### src/rtl/bus_receiver.sv
// ---------------------------------------------------------------------------
// bus_receiver
//   Receive-side counterpart of the register-file bus transmitter. Captures the
//   shared data bus on each load strobe into a small show-ahead FIFO and hands
//   the buffered bytes, in order, to a consumer over a valid/ready handshake.
//   This decouples bus-cycle timing from consumer timing.
//
// Optional feature (compile-time macro BUS_RECEIVER_OVF_EN):
//   defined   : o_overflow is a sticky flag, set whenever a byte is dropped
//               because the FIFO is full. Cleared by i_reset or i_flush.
//   undefined : o_overflow is tied to 0. Dropped bytes are still discarded.
//
// Parameters
//   WIDTH  data/bus width in bits
//   DEPTH  FIFO entries (power of two, >= 2)
//
// Ports
//   i_clk       clock, all state changes on the rising edge
//   i_reset     synchronous active-high reset
//   i_bus       shared data bus, sampled on a push
//   i_busLoad   push request: capture i_bus this cycle
//   i_flush     discard every buffered byte
//   o_data      head-of-FIFO byte, 0 when empty
//   o_valid     o_data holds a valid byte
//   i_ready     consumer accepts o_data when o_valid && i_ready
//   o_full      count == DEPTH
//   o_empty     count == 0
//   o_count     number of buffered bytes
//   o_overflow  sticky drop flag (see above)
// ---------------------------------------------------------------------------
module bus_receiver #(
  parameter int WIDTH = 8,
  parameter int DEPTH = 4
) (
  input  logic                     i_clk,
  input  logic                     i_reset,
  input  logic [WIDTH-1:0]         i_bus,
  input  logic                     i_busLoad,
  input  logic                     i_flush,
  output logic [WIDTH-1:0]         o_data,
  output logic                     o_valid,
  input  logic                     i_ready,
  output logic                     o_full,
  output logic                     o_empty,
  output logic [$clog2(DEPTH):0]   o_count,
  output logic                     o_overflow
);

  localparam int AW = $clog2(DEPTH);
  localparam int CW = AW + 1;

  logic [WIDTH-1:0] mem [DEPTH];
  logic [AW-1:0]    wr_ptr;
  logic [AW-1:0]    rd_ptr;
  logic [CW-1:0]    count;
  logic             push;
  logic             pop;

  // Status is derived from the registered count, never from pointer
  // comparison, so full and empty cannot be confused when the pointers meet.
  assign o_count = count;
  assign o_empty = (count == '0);
  assign o_full  = (count == CW'(DEPTH));
  assign o_valid = !o_empty;

  // A full FIFO still accepts a byte when the head leaves in the same cycle.
  assign pop  = o_valid && i_ready;
  assign push = i_busLoad && (!o_full || pop);

  // Show-ahead read: the head entry is muxed straight out, forced to 0 when
  // nothing is buffered so stale storage never leaks to the consumer.
  assign o_data = o_empty ? '0 : mem[rd_ptr];

  // NOTE: storage is deliberately left out of reset; only the pointers and
  // count define which entries are meaningful, so the array maps to plain RAM.
  always_ff @(posedge i_clk) begin
    if (!i_reset && !i_flush && push) begin
      mem[wr_ptr] <= i_bus;
    end
  end

  // NOTE: all state updates use non-blocking assignments so every register
  // sees the pre-edge values of the others, independent of statement order.
  always_ff @(posedge i_clk) begin
    if (i_reset) begin
      wr_ptr <= '0;
      rd_ptr <= '0;
      count  <= '0;
    end else if (i_flush) begin
      // Flush outranks any push/pop requested in the same cycle.
      wr_ptr <= '0;
      rd_ptr <= '0;
      count  <= '0;
    end else begin
      // Pointers wrap implicitly through their AW-bit width.
      if (push) wr_ptr <= wr_ptr + AW'(1);
      if (pop)  rd_ptr <= rd_ptr + AW'(1);
      case ({push, pop})
        2'b10:   count <= count + CW'(1);
        2'b01:   count <= count - CW'(1);
        default: count <= count;
      endcase
    end
  end

`ifdef BUS_RECEIVER_OVF_EN
  logic overflow_q;
  logic overflow_event;

  // A byte is dropped when a load arrives at a full FIFO with no pop.
  assign overflow_event = i_busLoad && !push;

  always_ff @(posedge i_clk) begin
    if (i_reset || i_flush) begin
      overflow_q <= 1'b0;
    end else if (overflow_event) begin
      overflow_q <= 1'b1;
    end
  end

  assign o_overflow = overflow_q;
`else
  assign o_overflow = 1'b0;
`endif

endmodule
### config.mk
export PLATFORM = asap7
export DESIGN_NAME = bus_receiver
export DESIGN_NICKNAME = d
export VERILOG_FILES = /design/src/rtl/bus_receiver.sv
export SDC_FILE = /design/constraint.sdc
export NUM_CORES = 1
export LEC_CHECK = 0
export CELL_PAD_IN_SITES_DETAIL_PLACEMENT = 1
export CELL_PAD_IN_SITES_GLOBAL_PLACEMENT = 2
export CORE_ASPECT_RATIO = 0.6
export CORE_MARGIN = 1.5
export CORE_UTILIZATION = 36
export CORNER = TC
export DETAILED_ROUTE_END_ITERATION = 6
export DONT_BUFFER_PORTS = 1
export HOLD_SLACK_MARGIN = 5.0
export PLACE_DENSITY = 0.86
export REMOVE_ABC_BUFFERS = 1
export SLEW_MARGIN = 20
export SYNTH_ARGS = -nofsm -noshare
export SYNTH_HDL_FRONTEND = slang
export SYNTH_SLANG_ARGS = --single-unit
### constraint.sdc
# times in ps, capacitances in fF
create_clock -name i_clk -period 220 [get_ports i_clk]
set_input_delay 11 -clock i_clk [delete_from_list [all_inputs] [get_ports i_clk]]
set_output_delay 11 -clock i_clk [all_outputs]
set_load 5 [all_outputs]
; Word-level counts from Yosys, hierarchy flattened
; Memory sizes are Yosys's and may differ from the RTL's. A register that Yosys moved wholly into a read port is not among the register bits.
; Index checks and enable logic that the tools add are counted.
; W data, S select, Z words.
[classes]
muxes = 6
n_addsub = 4
n_eq_ne = 3
reduce_logical = 12
[op_table]
columns = operator, n
row1 = $mux W8, 1
row2 = $pmux W3 S2, 1
row3 = $add A2 B1 Y2 const B, 2
row4 = $logic_and A1 B1 Y1, 4
row5 = $logic_not A1 Y1, 4
row6 = $mux W2, 2
row7 = $add A3 B1 Y3 const B, 1
row8 = $eq A3 B3 Y1 const B, 1
row9 = $logic_not A3 Y1, 1
row10 = $sub A3 B1 Y3 const B, 1
row11 = $eq A2 B1 Y1 const B, 1
row12 = $eq A2 B2 Y1 const B, 1
row13 = $mux W1, 2
row14 = $reduce_bool A2 Y1, 1
row15 = $reduce_or A2 Y1, 1
row16 = $logic_or A1 B1 Y1, 1
[word_totals]
elab_cells = 29
ram_bits = 32
memories = 1
ff_bits = 7
[mem_list]
columns = name, words, width, read_ports, rd_clocked_by_memory_dff, write_ports, line
row1 = mem, 4, 8, 1, 1, 1, 52  ; logic [WIDTH-1:0] mem [DEPTH];

; Longest topological paths before layout
; Gate-level depths: netlist (run 1).
[depth]
ltp_word = 8
ltp_mapped = 7
ltp_nobuf = 4

; Worst setup path before layout (run 1)
; No wires, ideal clock.
[synth_timing]
path_kind = flip-flop to flip-flop
from = register count[2], in the netlist o_count[2]
to = register wr_ptr[1]
t_arrival_ps = 226.0
setup_ps = 20.3
path_stages_with_launch = 6
synth_period_minus_slack_ps = 246.3
slack_ps = -26.3
t_required_ps = 199.7
n_path_buf = 1
cell_sequence = DFFHQNx1 INVx1 AND4x1 BUFx2 OR3x1 AND3x1
[synth_between]
elab_chain_len = 5
word_cells_on_any_way = 7
cone_classes = eq/ne: 1 / reduce/logical: 6
[synth_lines]
columns = element, line
row1 = "start, declared", 55  ; logic [CW-1:0] count;
row2 = "start signal, assigned", 99  ; 2'b10: count <= count + CW'(1);
row3 = "start signal, assigned", 100  ; 2'b01: count <= count - CW'(1);
row4 = "start signal, assigned", 101  ; default: count <= count;
row5 = $logic_not A3 Y1, 62  ; assign o_empty = (count == '0);
row6 = $logic_not A1 Y1, 64  ; assign o_valid = !o_empty;
row7 = $logic_and A1 B1 Y1, 67  ; assign pop = o_valid && i_ready;
row8 = $logic_or A1 B1 Y1 (*), 68  ; assign push = i_busLoad && (!o_full || pop);
row9 = $logic_and A1 B1 Y1 (*), 68
row10 = "end signal, assigned", 96  ; if (push) wr_ptr <= wr_ptr + AW'(1);
row11 = "end, declared", 53  ; logic [AW-1:0] wr_ptr;
; Every way passes the cells marked *; elsewhere a longest branch is shown, timed or not.
; A chain may end at the register's enable or synchronous reset.

==> reports/metrics.cfg, run 1 <==
[die]
die-area_um2 = 151
die_y_um = 10.1
core_area_um2 = 83.4
fp.dieW_um = 14.9
start_util = 0.367
io_pins = 28
row_count = 26

[finish]
syn_to_final_growth_pct = 25.5
final_area_um2 = 38.5
final_cell_mix = DFFHQNx1 (41), INVx1 (37), AND4x1 (26), BUFx2 (25), NAND2x1 (20)
multi_input_area_um2 = 15.5
seqCellArea_um2 = 12.0
antenna_cells = 0
nets = 315
n_fill_cell = 545
drive_gt1_frac = 0.442
layout.cells.most_common = DFFHQNx1

[clock_network]
cts_sinks = 41
clk_latency_ps = 57
cts-buffers-inserted = 5
cts.path.max_buffers = 2
clockRootBuffer = BUFx4
cts_tree = done
clkTransAtPathRegs_ps = 25
htreeDepth = 2

[drt]
dr.pass1.iters = 2
drtIter0Drc = 59
avgViaCountPerCell = 7.10
wirelength_um = 789
wire_per_inst_um = 2.22
drc = 0
num_vias = 2521
detail-route-antenna-nets = 0

[power_and_ir_drop]
p_clk_frac = 0.291
power_leakage_uw = 0.0420
power.switching_uw = 132
power_uw = 518
ir_drop_v = 0.00330
pwr-share-comb = 0.189
netSwitchingFraction = 0.254
pwr_density_cell_mw_per_mm2 = 13500
sequentialPowerShare = 0.520
p_int_uw = 386

[yosys]
ys_seq_elements = 41
synth_comb_area_leader = simple AND/OR/NAND/NOR gates
synth-seq-area-share = 0.390
synth_cell_types = 26
synth_top_cell_area_share = 0.390
synth_xor_area_frac = 0.0105
synthSimpleGateAreaFrac = 0.260
syn_inst = 250
synth_compound_area_frac = 0.225
syn_area_um2 = 30.6
avgSynthCellArea_um2 = 0.123
synth_area_leader_cell = DFFHQNx1
yosys.area_share.adder = 0
yosysWarnings = 1
synth_area_leaders = DFFHQNx1 (39%), AND4x1 (8.7%), OA211x2 (7.2%)

[grt]
grt.total_usage = 0.0654
grt-ovfl-total = 0
grt_pass1_vias = 2355
grt_start_max_net_pins = 33
grt_pass1_wl_um = 1220

[sta]
timing.setup.tns_ps = -541
setup_slack_ps = -33.6
fin_skew_ps = 3.39
hold_viol_final = 0
period_needed_ps = 254
finalSetupViolCount = 44
tightest_slew_ps = 97.9
grt_setup_unrepaired = true
slew_violations = 0
clock.fmax_ghz = 3.94
whs_ps = 5.61
period_share = 1.15
max-slew-margin-rel = 0.694

[critical_path]
critPathKind = register to output pin
slowest_stage = DFFHQNx1
cp-start-kind = register
path_buf_inv = 1
path_max_fanout = 32
max_stage_delay_ps = 57
worstSetupEndpointType = output pin
cpLargestDelayFamily = compound AO/OA/AOI/OAI gates
crit_chain = BUFx10 -> NAND2x1 -> OA211x2 -> OA21x2
cp.required_ps = 209
arrival_ps = 243

[placement]
dp_hpwl_um = 511
gp_congestion = 0.526
placed_cell_area_um2 = 33.1
port_buffers = 0

[worst_hold_path]
hp-class = input pin to register

[status]
violations = negative setup slack
outcome = finished, violations left

[flow_run]
cap_violations = 0

-- stage by stage --
stage / instances / utilization / setup WS (ps)
5_1_grt: 355 / 0.461 / -39.4
2_1_floorplan: 232 / - / -89.8
3_5_place_dp: 309 / 0.397 / -8.67
6_report: 355 / 0.461 / -33.6
4_1_cts: 352 / 0.455 / -30.1
3_3_place_gp: 309 / 0.397 / -4.91
-- final cells by class --
| class | instances | area share |
|---|---|---|
| Clock buffer | 8 | 0.0246 |
| Inverter | 41 | 0.0500 |
| Multi-Input combinational cell | 149 | 0.402 |
| Sequential cell | 41 | 0.311 |
| Tap cell | 52 | 0.0394 |
| Tie cell | 1 | 0.00114 |
| Timing Repair Buffer | 62 | 0.169 |
| Timing Repair inverter | 1 | 0.00227 |
-- sequential cells by signal, summed over array words and instances, names as in the netlist, named ones only --
signal   count
wr_ptr       2
rd_ptr       2
mem         32
o_count      3
-- logic make-up after synthesis --
logic type,count (synthesis)
xor gates and xnor gates,2
other,1
and+or+nand+nor,80
buffers and inverters,59
DFF,41
AOI/OAI and AO/OA,67
-- power groups by stage --
stage	clock, uW	sequential, uW	combinational (uW)
floorplan	0	278	69.1
global placement	0	279	79.9
detailed placement	0	279	80.7
CTS	153	270	96.4
global route	159	271	103
finish	151	269	98.2
-- worst reg2reg max path, delay by kind of cell, from the launching register on --
family	cells	stage delay, ps
AND/OR/NAND/NOR	2	74
buffers and inverters	3	61
flip-flops	1	60
AO/OA/AOI/OAI	1	30
-- final timing paths --
| check | start | endpoint | slack [ps] | cells after the start |
|---|---|---|---|---|
| max | register | o_data[0] | -34 | 4 |
| min | i_bus[0] | mem[1][0]$_DFFE_PP_ | 6 | 4 |
| max reg2reg | o_count[0]$_SDFFE_PP0P_ | mem[3][0]$_DFFE_PP_ | -14 | 6 |
| min reg2reg | mem[2][3]$_DFFE_PP_ | mem[2][3]$_DFFE_PP_ | 65 | 2 |
-- routing by layer --
metal	GRT usage	vias up	wire length, um
M6	0	0	0
M4	0.0261	24	69
M5	0.0161	0	23
M3	0.120	118	347
M2	0.156	1411	349
M1	-	968	-
M7	0	-	0
-- synthesized netlist by cell type --
cell / count
AND2x2: 3
AND3x1: 6
AND4x1: 26
AND4x2: 1
AO21x1: 18
AO21x2: 10
AOI21x1: 1
BUFx2: 13
BUFx3: 1
BUFx4f: 1
BUFx6f: 3
DFFHQNx1: 41
INVx1: 39
INVx4: 2
NAND2x1: 20
NAND3x2: 2
NOR2x1: 2
OA211x2: 19
OA21x2: 18
OAI21x1: 1
OR2x2: 1
OR3x1: 8
OR4x1: 11
TIELOx1: 1
XNOR2x2: 1
XOR2x2: 1
-- timing repair --
action / in CTS / in global routing
hold buffers: 25 / 0
setup buffers: 6 / 3
endpoints found under the setup margin: 27 / 48
gates resized for setup: 30 / 10
pin swaps: 33 / 11
cloned: 4 / 0
endpoints found under the hold margin: 41 / 0
(Power assumes the default switching activity.)
==> inputs of run 2 (changes only) <==
==> config.mk (replaced) <==
export PLATFORM = asap7
export DESIGN_NAME = bus_receiver
export DESIGN_NICKNAME = d
export VERILOG_FILES = /design/src/rtl/bus_receiver.sv
export SDC_FILE = /design/constraint.sdc
export NUM_CORES = 1
export LEC_CHECK = 0
export CORE_ASPECT_RATIO = 0.6
export CORE_MARGIN = 1.5
export CORE_UTILIZATION = 40
export CORNER = TC
export DETAILED_ROUTE_END_ITERATION = 6
export DONT_BUFFER_PORTS = 1
export HOLD_SLACK_MARGIN = 5.0
export PLACE_DENSITY = 0.69
export REMOVE_ABC_BUFFERS = 1
export SLEW_MARGIN = 20
export SYNTH_ARGS = -nofsm -noshare
export SYNTH_HDL_FRONTEND = slang
export SYNTH_SLANG_ARGS = --single-unit
==> run 2 against run 1 <==
  * The run still ends with negative setup slack unresolved
  * Utilization up 6.0 points
  * Critical endpoint is now o_data[6]
  * Hold slack better by 0.94 ps
  * Highest routed layer unchanged
  * Die area is 7.6% lower
  * Final cell count shrank 1.7%
  * Clock skew decreased by 0.59 ps
  * Largest power group unchanged
==> reports/metrics.cfg, run 2 (synthesis gave the netlist of run 1 again) <==
[drt]
num_vias = 2471  ; -2.0%
dr.pass1.iters = 2  ; unchanged
drc = 0  ; unchanged
detail-route-antenna-nets = 0  ; unchanged
wirelength_um = 724  ; -8.2%
wire_per_inst_um = 2.07  ; -6.7%
drtIter0Drc = 65  ; +10%
avgViaCountPerCell = 7.08  ; -0.30%

[worst_hold_path]
hp-start = i_bus[7]
hold_depth = 4  ; unchanged
holdPathEnd = mem[1][7]$_DFFE_PP_
hp-class = input pin to register

[grt]
busiest_layer = M2
grt.total_usage = 0.0619  ; -0.00352
use_m3 = 0.110  ; -0.00984
grt_pass1_vias = 2129  ; -9.6%
grt_pass1_wl_um = 1110  ; -9.3%
grt_start_max_net_pins = 33  ; unchanged
grt_use_m2 = 0.152  ; -0.00310
grt-ovfl-total = 0  ; unchanged
use_m4 = 0.0258  ; -0.000254

[die]
start_util = 0.419  ; +0.0516
die_y_um = 9.78  ; -3.6%
fp.dieW_um = 14.3  ; -4.1%
die-area_um2 = 140  ; -7.6%
row_count = 24  ; -7.7%
io_pins = 28  ; unchanged
core_area_um2 = 73.1  ; -12%

[critical_path]
path_max_fanout = 32  ; unchanged
arrival_ps = 241  ; about the same
crit_chain = BUFx10 -> NAND2x1 -> OA211x2 -> OA21x2
slowest_stage = DFFHQNx1
reg2reg_depth = 6  ; unchanged
rrSetupSlack_ps = -18  ; -4 ps
cpLargestDelayFamily = compound AO/OA/AOI/OAI gates
rr_startpoint = o_count[1]$_SDFFE_PP0P_
worstSetupEndpointType = output pin
cp-start-kind = register
cp.required_ps = 209  ; about the same
path_buf_inv = 1  ; unchanged
critPathKind = register to output pin
max_stage_delay_ps = 57  ; about the same
r2r_end = mem[3][5]$_DFFE_PP_

[sta]
grt_setup_unrepaired = true
finalSetupViolCount = 47  ; +6.8%
period_share = 1.15  ; -0.00523
max-slew-margin-rel = 0.659  ; -0.0346
tightest_slew_ps = 109  ; +11.1 ps
clock.fmax_ghz = 3.96  ; +0.46%
period_needed_ps = 252  ; -1.15 ps
hold_viol_final = 0  ; unchanged
slew_violations = 0  ; unchanged
setup_slack_ps = -32.4  ; +1.15 ps
fin_skew_ps = 2.80  ; -0.589 ps

[finish]
stdcell_count = 349  ; -1.7%
largest_reg_flops = 32  ; unchanged
fin_util = 0.521  ; +0.0601
antenna_cells = 0  ; unchanged
syn_to_final_growth_pct = 24.4
final_cell_mix = DFFHQNx1 (41), INVx1 (38), BUFx2 (29), AND4x1 (25), NAND2x1 (20)
nets = 313  ; -0.63%
final_area_um2 = 38.1  ; -0.87%
top_register = mem
drive_gt1_frac = 0.439  ; -0.00371
layout.cells.most_common = DFFHQNx1
n_fill_cell = 386  ; -29%

[clock_network]
clkTransAtPathRegs_ps = 25  ; about the same
cts_tree = done
htreeDepth = 2  ; unchanged
cts-buffers-inserted = 5  ; unchanged
cts.path.max_buffers = 2  ; unchanged
cts_sinks = 41  ; unchanged
clockRootBuffer = BUFx4
clk_latency_ps = 57  ; about the same

[power_and_ir_drop]
ir_drop_v = 0.00643  ; +95%
pwr_density_cell_mw_per_mm2 = 14100  ; +5.0%
power_leakage_uw = 0.0412  ; -2.0%

[placement]
placed_cell_area_um2 = 32.6  ; -1.6%
dp.cells = 301  ; -2.6%
port_buffers = 0  ; unchanged
gp_congestion = 0.514  ; -2.2%
dp_hpwl_um = 449  ; -12%

[flow_run]
cap_violations = 0  ; unchanged

[status]
violations = negative setup slack
outcome = finished, violations left

==> run 2: timing repair <==
item                                    4_1_cts  5_1_grt
gates cloned                                  1        4
setup buffers                                 5        2
pin swaps                                    12       23
endpoints found under the setup margin       24       41
hold buffers                                 27        1
resized for setup                            27       10
endpoints found under the hold margin        41        1
==> run 2: stage by stage <==
stage | total power (uW) | hold WS (ps) | TNS (ps) | worst slack, ps
2_1_floorplan | 347 | 29.7 | -2943 | -89.8
3_3_place_gp | 357 | 30.5 | -19.2 | -6.20
3_5_place_dp | 357 | 30.7 | -33.9 | -8.18
4_1_cts | 540 | 5.43 | -362 | -29.2
5_1_grt | 552 | 6.15 | -968 | -37.7
6_report | 539 | 6.55 | -727 | -32.4
==> run 2: report_power, final <==
part	switching, uW	internal (uW)	total (uW)
Combinational	43.4	53.0	96.4
Sequential	13.6	256	269
Clock	77.3	96.4	174
==> run 2: layout make-up <==
| type | instances | area [um2] | area share |
|---|---|---|---|
| repair inverters | 1 | 0.0875 | 0.00229 |
| inverters | 41 | 1.92 | 0.0505 |
| multi-input cells | 149 | 15.5 | 0.406 |
| clock inverters | 1 | 0.0729 | 0.00191 |
| tie cells | 1 | 0.0437 | 0.00115 |
| repair buffers | 60 | 6.08 | 0.159 |
| well taps | 48 | 1.40 | 0.0367 |
| clock buffers | 7 | 1.06 | 0.0279 |
| flip-flops and latches | 41 | 12.0 | 0.314 |
==> run 2: how the worst max path moves through the flow <==
stage	slack [ps]	cells after the start	to	startpoint
global route	-38	4	o_data[6]	register
detailed placement	-8	5	rd_ptr[1]$_SDFFE_PP0P_	o_count[1]$_SDFFE_PP0P_
finish	-32	4	o_data[6]	register
global placement	-6	5	rd_ptr[1]$_SDFFE_PP0P_	o_count[1]$_SDFFE_PP0P_
CTS	-29	4	o_data[5]	register
floorplan	-90	4	mem[0][0]$_DFFE_PP_	o_count[1]$_SDFFE_PP0P_
==> run 2: worst register-to-register path: cells and delay by family, from the launching register on <==
family                 cells  stage delay (ps)
AND/OR/NAND/NOR            2               72
buffers and inverters      3               62
AO/OA/AOI/OAI              1               30
flip-flops                 1               64
==> run 2: routing by layer <==
metal,vias up,routed length [um]
M6,0,0
M4,25,85
M3,168,317
M5,0,19
M7,-,0
M2,1313,301
M1,965,-
==> inputs of run 3 (changes only) <==
--- a/config.mk
+++ b/config.mk
@@ -9,6 +9,7 @@
 export CORE_MARGIN = 1.5
 export CORE_UTILIZATION = 40
 export CORNER = TC
+export CTS_BUF_LIST = BUFx16f_ASAP7_75t_R
 export DETAILED_ROUTE_END_ITERATION = 6
 export DONT_BUFFER_PORTS = 1
 export HOLD_SLACK_MARGIN = 5.0
==> run 3 against run 2 <==
  * The flow still finishes with violations (negative setup slack)
  * First-iteration DRC count is 3.1% lower
  * Hold slack hardly changed
  * Final area is 3.2% lower
  * Sequential share of layout area is 1.0 points higher
  * Routed wire length is 7.0% lower
  * Clock power is 63% higher
  * Final cell count is 6.3% lower
  * Total power is 20% higher
  * Count of clock-buffer cells in the layout is 1 lower
  * Utilization is 1.7 points lower
  * Register-to-register slack better by 12 ps
  * Critical endpoint unchanged
==> reports/metrics.cfg, run 3 (synthesis gave the netlist of run 1 again) <==
[clock_network]
htreeDepth = 2  ; unchanged
cts-buffers-inserted = 5  ; unchanged
cts_tree = done
cts_sinks = 41  ; unchanged
clockRootBuffer = BUFx16f
cts.path.max_buffers = 2  ; unchanged
clk_latency_ps = 40  ; -17 ps
clkTransAtPathRegs_ps = 11  ; -14 ps

[sta]
grt_setup_unrepaired = true
slew_violations = 0  ; unchanged
max-slew-margin-rel = 0.698  ; +0.0387
whs_ps = 6.52  ; -0.0288 ps
hold_viol_final = 0  ; unchanged
timing.setup.tns_ps = -78.0  ; +649 ps
setup_slack_ps = -11.5  ; +20.9 ps
tightest_slew_ps = 96.6  ; -12.4 ps
period_share = 1.05  ; -0.0951
fin_skew_ps = 1.79  ; -1.01 ps
period_needed_ps = 232  ; -20.9 ps
clock.fmax_ghz = 4.32  ; +9.0%
finalSetupViolCount = 10  ; -79%

[drt]
dr.pass1.iters = 3  ; +1
avgViaCountPerCell = 7.14  ; +0.90%
detail-route-antenna-nets = 0  ; unchanged
num_vias = 2336  ; -5.5%
drc = 0  ; unchanged
drtIter0Drc = 63  ; -3.1%
wire_per_inst_um = 2.06  ; -0.79%
wirelength_um = 673  ; -7.0%

[die]
fp.dieW_um = 14.3  ; unchanged
row_count = 24  ; unchanged
core_area_um2 = 73.1  ; unchanged
die_y_um = 9.78  ; unchanged
start_util = 0.419  ; unchanged
io_pins = 28  ; unchanged
die-area_um2 = 140  ; unchanged

[grt]
use_m3 = 0.0981  ; -0.0120
grt_use_m2 = 0.150  ; -0.00292
use_m4 = 0.0255  ; -0.000277
grt-ovfl-total = 0  ; unchanged
grt_pass1_wl_um = 1050  ; -5.2%
grt_start_max_net_pins = 33  ; unchanged
busiest_layer = M2
grt.total_usage = 0.0593  ; -0.00266
grt_pass1_vias = 2050  ; -3.7%

[power_and_ir_drop]
sequentialPowerShare = 0.422  ; -0.077
power_leakage_uw = 0.0391  ; -5.0%
power_uw = 648  ; +20%
pwr-share-comb = 0.140  ; -0.039
p_int_uw = 500  ; +23%
p_clk_frac = 0.438  ; +0.116
power.switching_uw = 148  ; +10%
pwr_density_cell_mw_per_mm2 = 17600  ; +24%
ir_drop_v = 0.00778  ; +21%
netSwitchingFraction = 0.228  ; -0.0205

[placement]
port_buffers = 0  ; unchanged
placed_cell_area_um2 = 32.6  ; unchanged
gp_congestion = 0.514  ; unchanged
dp_hpwl_um = 449  ; unchanged

[finish]
largest_reg_flops = 32  ; unchanged
nets = 291  ; -7.0%
layout.cells.most_common = DFFHQNx1
final_cell_mix = DFFHQNx1 (41), INVx1 (38), AND4x1 (26), NAND2x1 (20), OA211x2 (19)
antenna_cells = 0  ; unchanged
fin_util = 0.505  ; -0.0167
top_register = mem
drive_gt1_frac = 0.387  ; -0.0514
n_fill_cell = 390  ; +1.0%
syn_to_final_growth_pct = 20.4
final_area_um2 = 36.9  ; -3.2%

[critical_path]
cp.required_ps = 209  ; about the same
max_stage_delay_ps = 52  ; -4 ps
path_max_fanout = 32  ; unchanged
slowest_stage = DFFHQNx1
arrival_ps = 221  ; -21 ps
critPathKind = register to output pin
crit_chain = BUFx10 -> NAND2x1 -> OA211x2 -> OA21x2
cp-start-kind = register
worstSetupEndpointType = output pin

[status]
outcome = finished, violations left
violations = negative setup slack

[flow_run]
cap_violations = 0  ; unchanged

[worst_hold_path]
hp-class = input pin to register

==> run 3: timing repair <==
action,4_1_cts,5_1_grt
setup buffers,3,0
hold buffers,13,0
endpoints found under the hold margin,35,0
gates resized for setup,17,7
pin swaps,3,11
cloned,1,1
endpoints found under the setup margin,20,32
==> run 3: metal layers <==
layer | up-vias | wire length, um
M4 | 22 | 79
M5 | 0 | 23
M6 | 0 | 0
M3 | 152 | 275
M2 | 1242 | 294
M1 | 920 | -
M7 | - | 0
==> run 3: path summary, 6_finish.rpt <==
kind,start,depth (start not counted),to,slack [ps]
worst min register to register,mem[2][4]$_DFFE_PP_,2,mem[2][4]$_DFFE_PP_,65
worst min-delay path,i_ready,3,o_count[0]$_SDFFE_PP0P_,7
worst max register to register,o_count[1]$_SDFFE_PP0P_,5,register,-6
worst max-delay path,register,4,o_data[6],-12
==> run 3: final cells by class <==
| cell class | instances | area [um2] | area share |
|---|---|---|---|
| Inverter | 41 | 1.92 | 0.0522 |
| Tap cell | 48 | 1.40 | 0.0379 |
| Clock inverter | 2 | 0.131 | 0.00356 |
| Clock buffer | 6 | 1.92 | 0.0522 |
| Tie cell | 1 | 0.0437 | 0.00119 |
| Multi-Input combinational cell | 149 | 15.4 | 0.416 |
| Sequential cell | 41 | 12.0 | 0.324 |
| Timing Repair inverter | 1 | 0.0875 | 0.00237 |
| Timing Repair Buffer | 38 | 4.07 | 0.110 |
==> run 3: through the flow <==
stage               setup slack (ps)  std cells
floorplan                      -89.8        232
global placement               -6.20        301
detailed placement             -8.18        301
CTS                            -8.48        326
global route                   -16.2        327
finish                         -11.5        327
==> run 3: critical path: cells and delay by family, from the launching register on <==
family / cells / cell delay (ps)
compound gates: 2 / 71
buf+inv: 1 / 32
flops: 1 / 52
simple gates: 1 / 12
==> run 3: power groups by stage <==
stage / sequential (uW) / clock [uW] / combinational (uW)
floorplan: 278 / 0 / 69.1
global placement: 279 / 0 / 78.0
detailed placement: 279 / 0 / 78.4
CTS: 274 / 286 / 90.0
global route: 275 / 294 / 94.8
finish: 274 / 284 / 90.5
